===== src/rtl/ps2_pkg.sv =====
// Shared constants, FSM state type and frame check helper for the PS/2 receiver.
package ps2_pkg;

  localparam logic [7:0] PS2_BREAK = 8'hF0;
  localparam logic [7:0] PS2_EXT   = 8'hE0;

  typedef enum logic [1:0] {
    IDLE,
    DATA,
    PARITY,
    STOP
  } ps2_rx_state_t;

  // Odd parity over data+parity and a high stop bit make a good frame.
  function automatic logic frame_ok(input logic [7:0] data, input logic parity,
                                    input logic stop);
    return (^{data, parity}) & stop;
  endfunction

endpackage


===== src/rtl/ps2_sync_filter.sv =====
// Two-flop synchroniser, run-length glitch filter and falling-edge strobe
// for the PS/2 clock line. Everything idles high, like the bus.
module ps2_sync_filter #(
  parameter int FILTER_LEN = 4
) (
  input  logic clk,
  input  logic reset,
  input  logic pin,
  output logic fall
);

  localparam int CW = $clog2(FILTER_LEN + 1);

  logic [1:0]    sync_reg;
  logic          filt_reg;
  logic          fall_reg;
  logic [CW-1:0] run_reg;

  // Synchronise, then move the filtered level only after FILTER_LEN
  // consecutive samples disagree with it; flag a 1->0 move for one cycle.
  always_ff @(posedge clk) begin
    if (!reset) begin
      sync_reg <= 2'b11;
      filt_reg <= 1'b1;
      fall_reg <= 1'b0;
      run_reg  <= '0;
    end else begin
      sync_reg <= {sync_reg[0], pin};
      fall_reg <= 1'b0;
      if (sync_reg[1] == filt_reg) begin
        run_reg <= '0;
      end else if (run_reg == CW'(FILTER_LEN - 1)) begin
        filt_reg <= sync_reg[1];
        fall_reg <= ~sync_reg[1];
        run_reg  <= '0;
      end else begin
        run_reg <= run_reg + CW'(1);
      end
    end
  end

  assign fall = fall_reg;

endmodule


===== src/rtl/ps2_keyboard_rx.sv =====
// PS/2 keyboard receiver: deframes 11-bit device-to-host frames, folds the
// F0/E0 prefixes into flags and emits one strobed key event per scan code.
module ps2_keyboard_rx
  import ps2_pkg::*;
#(
  parameter int FILTER_LEN  = 4,
  parameter int TIMEOUT_CYC = 25000
) (
  input  logic       clk,
  input  logic       reset,
  input  logic       ps2_clk,
  input  logic       ps2_data,
  output logic [7:0] scan_code,
  output logic       scan_valid,
  output logic       key_release,
  output logic       ext_key,
  output logic       frame_err,
  output logic       busy
);

  localparam int TW = $clog2(TIMEOUT_CYC);

  logic          strobe;
  logic [1:0]    dsync_reg;
  logic          data_s;

  ps2_rx_state_t state_reg, state_next;
  logic [2:0]    bit_cnt_reg, bit_cnt_next;
  logic [7:0]    sh_reg, sh_next;
  logic          par_reg, par_next;
  logic [TW-1:0] tmo_reg, tmo_next;
  logic          rel_pend_reg, rel_pend_next;
  logic          ext_pend_reg, ext_pend_next;
  logic [7:0]    code_reg, code_next;
  logic          rel_reg, rel_next;
  logic          ext_reg, ext_next;
  logic          valid_reg, valid_next;
  logic          err_reg, err_next;

  ps2_sync_filter #(.FILTER_LEN(FILTER_LEN)) u_clk_filter (
    .clk   (clk),
    .reset (reset),
    .pin   (ps2_clk),
    .fall  (strobe)
  );

  // Data only needs synchronising: it is sampled mid-low-phase where it is stable.
  always_ff @(posedge clk) begin
    if (!reset) dsync_reg <= 2'b11;
    else        dsync_reg <= {dsync_reg[0], ps2_data};
  end
  assign data_s = dsync_reg[1];

  // State and datapath registers.
  always_ff @(posedge clk) begin
    if (!reset) begin
      state_reg    <= IDLE;
      bit_cnt_reg  <= '0;
      sh_reg       <= '0;
      par_reg      <= 1'b0;
      tmo_reg      <= '0;
      rel_pend_reg <= 1'b0;
      ext_pend_reg <= 1'b0;
      code_reg     <= '0;
      rel_reg      <= 1'b0;
      ext_reg      <= 1'b0;
      valid_reg    <= 1'b0;
      err_reg      <= 1'b0;
    end else begin
      state_reg    <= state_next;
      bit_cnt_reg  <= bit_cnt_next;
      sh_reg       <= sh_next;
      par_reg      <= par_next;
      tmo_reg      <= tmo_next;
      rel_pend_reg <= rel_pend_next;
      ext_pend_reg <= ext_pend_next;
      code_reg     <= code_next;
      rel_reg      <= rel_next;
      ext_reg      <= ext_next;
      valid_reg    <= valid_next;
      err_reg      <= err_next;
    end
  end

  // Frame sequencing, prefix handling and the inactivity timeout.
  always_comb begin
    state_next    = state_reg;
    bit_cnt_next  = bit_cnt_reg;
    sh_next       = sh_reg;
    par_next      = par_reg;
    tmo_next      = tmo_reg;
    rel_pend_next = rel_pend_reg;
    ext_pend_next = ext_pend_reg;
    code_next     = code_reg;
    rel_next      = rel_reg;
    ext_next      = ext_reg;
    valid_next    = 1'b0;
    err_next      = 1'b0;

    case (state_reg)
      IDLE: begin
        // A high "start" bit is line noise, not a frame.
        if (strobe && !data_s) begin
          state_next   = DATA;
          bit_cnt_next = '0;
        end
      end
      DATA: begin
        if (strobe) begin
          sh_next      = {data_s, sh_reg[7:1]};
          bit_cnt_next = bit_cnt_reg + 3'd1;
          if (bit_cnt_reg == 3'd7) state_next = PARITY;
        end
      end
      PARITY: begin
        if (strobe) begin
          par_next   = data_s;
          state_next = STOP;
        end
      end
      STOP: begin
        if (strobe) begin
          state_next = IDLE;
          if (frame_ok(sh_reg, par_reg, data_s)) begin
            if (sh_reg == PS2_BREAK) begin
              rel_pend_next = 1'b1;
            end else if (sh_reg == PS2_EXT) begin
              ext_pend_next = 1'b1;
            end else begin
              valid_next    = 1'b1;
              code_next     = sh_reg;
              rel_next      = rel_pend_reg;
              ext_next      = ext_pend_reg;
              rel_pend_next = 1'b0;
              ext_pend_next = 1'b0;
            end
          end else begin
            err_next      = 1'b1;
            rel_pend_next = 1'b0;
            ext_pend_next = 1'b0;
          end
        end
      end
      default: state_next = IDLE;
    endcase

    // A strobe always wins over an expiring timeout. Pending prefixes survive
    // a timeout so a retransmitted code still carries them.
    if (state_reg == IDLE || strobe) begin
      tmo_next = '0;
    end else if (tmo_reg == TW'(TIMEOUT_CYC - 1)) begin
      tmo_next   = '0;
      state_next = IDLE;
      err_next   = 1'b1;
    end else begin
      tmo_next = tmo_reg + TW'(1);
    end
  end

  assign scan_code   = code_reg;
  assign scan_valid  = valid_reg;
  assign key_release = rel_reg;
  assign ext_key     = ext_reg;
  assign frame_err   = err_reg;
  assign busy        = (state_reg != IDLE);

endmodule

===== config.mk =====
export PLATFORM = ihp-sg13g2
export DESIGN_NAME = ps2_keyboard_rx
export DESIGN_NICKNAME = d
export VERILOG_FILES = /design/src/rtl/ps2_pkg.sv /design/src/rtl/ps2_sync_filter.sv /design/src/rtl/ps2_keyboard_rx.sv
export SDC_FILE = /design/constraint.sdc
export NUM_CORES = 1
export LEC_CHECK = 0
export ABC_AREA = 1
export BUFFER_PORTS_ARGS = -buffer_cell sg13g2_buf_2
export CELL_PAD_IN_SITES_DETAIL_PLACEMENT = 1
export CELL_PAD_IN_SITES_GLOBAL_PLACEMENT = 1
export CORE_ASPECT_RATIO = 1.4
export CORE_MARGIN = 22
export CORE_UTILIZATION = 45
export CTS_CLUSTER_DIAMETER = 30
export DETAILED_ROUTE_END_ITERATION = 8
export GPL_TIMING_DRIVEN = 0
export HOLD_SLACK_MARGIN = 0.1
export PLACE_DENSITY = 0.87
export SLEW_MARGIN = 25
export SYNTH_ARGS = -nofsm -noshare
export SYNTH_HDL_FRONTEND = slang
export SYNTH_HIERARCHICAL = 1
export SYNTH_SLANG_ARGS = --single-unit

===== constraint.sdc =====
create_clock -name clk -period 2.78 [get_ports clk]
set_input_delay 0.556 -clock clk [delete_from_list [all_inputs] [get_ports clk]]
set_output_delay 0.556 -clock clk [all_outputs]
set_load 0.01 [all_outputs]

==> results of run 1 <==
[routing by layer]
layer	vias to the layer above	GRT usage (%)	wire length [um]
Metal5	-	0	0
Metal1	1069	-	-
Metal2	828	16.3	4700
Metal3	35	6.69	2630
Metal4	0	0	217
[through the flow]
stage	cell area (um2)	std cells	util, %	total power [uW]
4_1_cts	5170	369	54.2	1320
6_report	5170	370	54.3	1310
2_1_floorplan	4830	334	-	1030
3_3_place_gp	4970	350	52.2	1040
5_1_grt	5170	370	54.3	1350
3_5_place_dp	5020	356	52.6	1040
[placed cells by master (no fill, tap or decap), types with 6 or more instances in the layout]
cell	netlist	layout
nand2b_1	6	6
nor3_1	16	16
buf_4	0	9
buf_2	0	16
a21oi_1	17	17
xnor2_1	7	7
nor2b_1	6	6
nand3_1	15	15
nand2_1	32	32
buf_1	7	14
tiehi	2	52
nor2_1	48	48
o21ai_1	13	13
dfrbpq_1	52	52
inv_1	39	43
[kinds of logic after synthesis]
family | count (synthesis) | share of synthesized area, %
buffers and inverters | 46 | 5.89
other | 2 | 0.325
XOR/XNOR | 9 | 2.93
AND/OR/NAND/NOR | 144 | 27.4
AO/OA/AOI/OAI | 31 | 6.42
flip-flops | 52 | 57.1
[worst reg2reg max path: stages, from the launching register on]
cell	delay [ps]
dfrbpq_1	220
nand2_2	70
nor3_2	120
nand4_1	220
nor3_2	180
nand3_1	180
nor3_2	190
nand2_2	90
nand2_2	40
nor2b_2	90
[final cells by class]
cell class / count / share of cell area (%)
Timing Repair Buffer: 23 / 3.79
Tie cell: 52 / 7.29
Inverter: 39 / 4.10
Multi-Input combinational cell: 184 / 31.7
Clock buffer: 9 / 2.52
Clock inverter: 4 / 0.421
Sequential cell: 52 / 49.2
Buffer: 7 / 0.982
[power by group through the flow]
| stage | Sequential (uW) | Combinational, uW | Clock (uW) |
|---|---|---|---|
| final | 1000 | 23.1 | 284 |
| after global routing | 1000 | 27.4 | 323 |
| after CTS | 1000 | 22.1 | 299 |
| after detailed placement | 1020 | 21.9 | 0 |
| after global placement | 1020 | 20.7 | 0 |
| after floorplan | 1020 | 16.1 | 0 |
[path summary, 6_finish.rpt]
| kind | slack, ps | from | cells after the start | end |
|---|---|---|---|---|
| worst max-delay path | 1260 | tmo_reg[0] | 9 | tmo_reg[14] |
| worst max register to register | 1260 | tmo_reg[0] | 9 | tmo_reg[14] |
| worst min-delay path | 280 | dsync_reg[0] | 1 | dsync_reg[1] |
| worst min register to register | 280 | dsync_reg[0] | 1 | dsync_reg[1] |
==> results.sh, run 1 <==
export IMPL_grt_usage_pct=5.47
export IMPL_die_h_um=162
export IMPL_syn_inst=284
export IMPL_drc=0
export IMPL_grt_pass1_vias=2037
export IMPL_yosysSeqAreaShare_pct=57.1
export IMPL_regArea_um2=2550
export IMPL_die_area_um2=20700
export IMPL_synth_area_per_cell_um2=15.7
export IMPL_fill_cells=695
export IMPL_core_um2=9530
export IMPL_largest_reg_flops=15
export IMPL_finalSetupViolations=0
export IMPL_cts_setup_buffers=0
export IMPL_start_util_pct=46.9
export IMPL_synth_area_leaders="dfrbpq_1 57%, nor2_1 7.8%, nand2_1 5.2%, inv_1 4.8%, a21oi_1 3.5%"
export IMPL_yosysWarnings=4
export IMPL_die_x_um=128
export IMPL_maxCapViolations=0
export IMPL_cp_slowest_cell="dfrbpq_1"
export IMPL_final_nets=372
export IMPL_cts_resized=0
export IMPL_p_int_uw=1130
export IMPL_path_class="register to register"
export IMPL_fin_crit_ps=1520
export IMPL_io_buffers=16
export IMPL_path_cells="nand2_2 -> nor3_2 -> nand4_1 -> nor3_2 -> nand3_1 -> nor3_2 -> nand2_2 -> nand2_2 -> nor2b_2"
export IMPL_rsz0062_at_grt="false"
export IMPL_status="completed"
export IMPL_hp_class="register to register"
export IMPL_cp_end_kind="register"
export IMPL_slew_headroom_pct=85.9
export IMPL_postRouteAntennaNets=0
export IMPL_power_density_nw_per_um2=253
export IMPL_setup_ws_ps=1260
export IMPL_ys_flop_type="dfrbpq_1"
export IMPL_multiInputGateArea_um2=1640
export IMPL_dpl_worst_slack_ps=998
export IMPL_finalHoldViolCount=0
export IMPL_synth_common_cells="52 x dfrbpq_1, 48 x nor2_1, 39 x inv_1"
export IMPL_antenna_found_initial=0
export IMPL_drv_fanout=0
export IMPL_drt_total_wl_mm=7.55
export IMPL_drive_gt1_share_pct=8.65
export IMPL_worstPathArrival_ps=1640
export IMPL_area_growth_pct=15.9
export IMPL_combPwrFrac_pct=1.8
export IMPL_row_count=30
export IMPL_via_per_inst=5.22
export IMPL_whs_ps=277
export IMPL_drt_initial_drc_count=103
export IMPL_clock_skew_ps=5.42
export IMPL_synth_seq_cells=52
export IMPL_path_delay_family="simple AND/OR/NAND/NOR gates"
export IMPL_switchingPower_uw=179
export IMPL_overflow=0
export IMPL_required_ps=2900
export IMPL_clk_pin_slew_ps=50
export IMPL_antenna_cells=0
export IMPL_numCtsBuffers=9
export IMPL_p_seq_share_pct=76.6
export IMPL_worst_pin_slew_ps=353
export IMPL_synth_top_area_share_pct=57.1
export IMPL_cts_root_buf="buf_4"
export IMPL_cts_tree="done"
export IMPL_vias=1932
export IMPL_fmax_mhz=656
export IMPL_h_tree_depth=3
export IMPL_globalplace_congestion=0.477
export IMPL_ctsHoldBuffers=0
export IMPL_critical_path_buf_inv_count=0
export IMPL_taps=0
export IMPL_cts_sinks=52
export IMPL_grt_pass1_wl_mm=12.4
export IMPL_startpoint_type="register"
export IMPL_hpwl_mm=6.07
export IMPL_slew_violations=0
export IMPL_slowest_delay_ps=220
export IMPL_syn_area_um2=4460
export IMPL_period_share_pct=54.8
export IMPL_worstPathMaxFanout=4
export IMPL_clk_latency_ps=240
export IMPL_cts_buffer_depth=2
export IMPL_setup_tns_ps=0
export IMPL_yosysTopAreaCell="dfrbpq_1"
export IMPL_wl_per_cell_um=20.4
export IMPL_yosysUniqueCellTypes=22
export IMPL_switching_share_pct=13.6
export IMPL_irDropWorstVdd_mv=1.77
export IMPL_grt_start_max_net_pins=10
export IMPL_pin_count=17
export IMPL_pwr_share_clk_pct=21.7
export IMPL_synth_most_common_cell="dfrbpq_1"
export IMPL_first_pass_iters=4
export IMPL_p_leak_uw=0.246
Note: power is estimated with default switching activity, not from simulation.
==> run 2: changes to the inputs <==
- ABC_AREA: 1 -> 0
- CORE_UTILIZATION: 45 -> 43
- PLACE_DENSITY: 0.87 -> 0.86
- clock period: 2.78 -> 1.3 ns (I/O delays scaled with it)
==> results.sh, run 2 <==
export IMPL_setup_ws_ps=-30.4
export IMPL_cts_sinks=52
export IMPL_power_density_nw_per_um2=509
export IMPL_grt_start_max_net_pins=9
export IMPL_dpl_worst_slack_ps=-255
export IMPL_grtUsagemetal4_pct=0.0672
export IMPL_syn_inst=259
export IMPL_busiest_layer="Metal2"
export IMPL_start_util_pct=44.5
export IMPL_area_growth_pct=23.2
export IMPL_row_count=31
export IMPL_p_int_uw=2420
export IMPL_taps=0
export IMPL_die_area_um2=21500
export IMPL_pwr_share_clk_pct=21.7
export IMPL_vias=1997
export IMPL_maxCapViolations=0
export IMPL_combPwrFrac_pct=1.8
export IMPL_grt_pass1_wl_mm=13.0
export IMPL_slew_headroom_pct=89.4
export IMPL_period_share_pct=102
export IMPL_hpwl_mm=5.91
export IMPL_finalHoldViolCount=0
export IMPL_path_class="register to register"
export IMPL_pin_count=17
export IMPL_ys_flop_type="dfrbpq_1"
export IMPL_synth_area_leaders="dfrbpq_1 57%, xnor2_1 5.5%, nand2_1 5.2%, nor2_1 4.9%, nand3_1 3.8%"
export IMPL_grt_use_metal2_pct=16.3
export IMPL_cts_tree="done"
export IMPL_yosysUniqueCellTypes=29
export IMPL_fmax_mhz=752
export IMPL_via_per_inst=5.44
export IMPL_die_x_um=130
export IMPL_h_tree_depth=3
export IMPL_drive_gt1_share_pct=14.4
export IMPL_synth_most_common_cell="dfrbpq_1"
export IMPL_routed_wl_metal4_um=361
export IMPL_p_leak_uw=0.268
export IMPL_wl_metal3_mm=2.79
export IMPL_numCtsBuffers=9
export IMPL_wl_metal2_mm=5.15
export IMPL_io_buffers=16
export IMPL_finalPower_uw=2810
export IMPL_fin_crit_ps=1330
export IMPL_drv_fanout=0
export IMPL_grt_usage_pct=5.43
export IMPL_clock_skew_ps=3.57
export IMPL_irDropWorstVdd_mv=3.81
export IMPL_final_cell_mix="52 x tiehi, 44 x dfrbpq_1, 30 x buf_1, 30 x nand2_1, 30 x nor2_1"
export IMPL_cp_end_kind="register"
export IMPL_wl_per_cell_um=22.7
export IMPL_core_um2=10100
export IMPL_final_nets=369
export IMPL_clk_latency_ps=230
export IMPL_globalplace_congestion=0.487
export IMPL_worstPathMaxFanout=8
export IMPL_switchingPower_uw=388
export IMPL_synth_common_cells="52 x dfrbpq_1, 32 x nand2_1, 30 x nor2_1"
export IMPL_yosysWarnings=4
export IMPL_yosysTopAreaCell="dfrbpq_1"
export IMPL_worst_pin_slew_ps=266
export IMPL_clk_pin_slew_ps=50
export IMPL_drc=0
export IMPL_final_common_cell="tiehi"
export IMPL_die_h_um=165
export IMPL_finalSetupViolations=2
export IMPL_violations="setup timing"
export IMPL_setup_tns_ps=-35.5
export IMPL_worstPathArrival_ps=1440
export IMPL_antenna_cells=0
export IMPL_p_seq_share_pct=76.5
export IMPL_layoutNonFillerInstCount=367
export IMPL_synth_area_per_cell_um2=17.3
export IMPL_drt_initial_drc_count=127
export IMPL_synth_top_area_share_pct=56.8
export IMPL_grt_pass1_vias=2005
export IMPL_syn_area_um2=4480
export IMPL_first_pass_iters=4
export IMPL_dp_cells=334
export IMPL_hp_class="input port to register"
export IMPL_cts_root_buf="buf_4"
export IMPL_drt_total_wl_mm=8.32
export IMPL_startpoint_type="register"
export IMPL_switching_share_pct=13.8
export IMPL_slew_violations=0
export IMPL_yosysSeqAreaShare_pct=56.8
export IMPL_use_metal3_pct=6.78
export IMPL_cts_buffer_depth=2
export IMPL_antenna_found_initial=0
export IMPL_overflow=0
export IMPL_rsz0062_at_grt="true"
export IMPL_status="finished with violations"
export IMPL_synth_seq_cells=52
export IMPL_ctsHoldBuffers=0
export IMPL_required_ps=1410
export IMPL_postRouteAntennaNets=0
export IMPL_largest_reg_flops=15
[run 2: cell types whose count changed after synthesis, moves of 4 or more]
cell	previous run	this run
buf_2	0	4
inv_1	39	11
nand3_1	15	19
nor2_1	48	30
nor3_1	16	5
xnor2_1	7	17
xor2_1	2	9
[run 2: cell type report]
class | instances | area (um2)
fillers | 683 | 4550
inverters | 11 | 59.9
flip-flops and latches | 52 | 2560
clock buffers | 9 | 131
tie cells | 52 | 377
clock inverters | 4 | 21.8
plain buffers | 11 | 116
repair buffers | 46 | 454
multi-input cells | 182 | 1800
[run 2: what timing repair did]
action	4_1_cts	5_1_grt
setup buffers	12	10
endpoints found under the hold margin	0	0
pin swaps	6	19
resized for setup	14	14
endpoints found under the setup margin	19	22
[run 2: metrics by stage]
stage / utilization [%] / hold WS [ps] / cell area, um2
3_5_place_dp: 50.2 / 260 / 5050
3_3_place_gp: 49.6 / 255 / 4990
4_1_cts: 53.0 / 172 / 5340
2_1_floorplan: - / 252 / 4840
5_1_grt: 54.8 / 146 / 5520
6_report: 54.8 / 185 / 5520
[run 2: path summary, 6_finish.rpt]
kind / to / slack (ps) / depth (start not counted) / start
setup / recovery: scan_code[4] / -30 / 8 / sh_reg[1]
hold / removal: u_clk_filter/sync_reg[0] / 180 / 2 / ps2_clk
setup reg to reg: scan_code[4] / -30 / 8 / sh_reg[1]
hold reg to reg: dsync_reg[1] / 270 / 1 / dsync_reg[0]
[run 2: logic make-up (layout without fill, tap and decap cells)]
family,Yosys count,count (layout),synth area share (%)
buffers and inverters,23,81,3.44
AO/OA/AOI/OAI,34,34,7.04
XOR/XNOR,26,26,8.42
flip-flops,52,52,56.8
AND/OR/NAND/NOR,120,120,23.1
other,2,52,0.324
multiplexers,2,2,0.810
[run 2: worst max-delay path, cell delays in order (launching register included)]
cell	delay, ps
dfrbpq_2	220
xnor2_1	130
xnor2_1	130
xnor2_1	170
mux2_2	250
buf_8	90
buf_16	70
or2_1	100
a21oi_1	60
[run 2: power groups by stage]
stage | combinational [uW] | sequential [uW] | clock (uW)
after floorplan | 32.0 | 2180 | 0
after global placement | 42.7 | 2180 | 0
after detailed placement | 47.4 | 2180 | 0
after CTS | 47.6 | 2150 | 628
after global routing | 59.2 | 2140 | 699
final | 51.1 | 2150 | 610
[run 2: layer usage]
layer   part of all wire [%]  vias up
Metal1                     -     1066
Metal4                   4.3        3
Metal5                  0.14        -
Metal3                    34       37
Metal2                    62      891
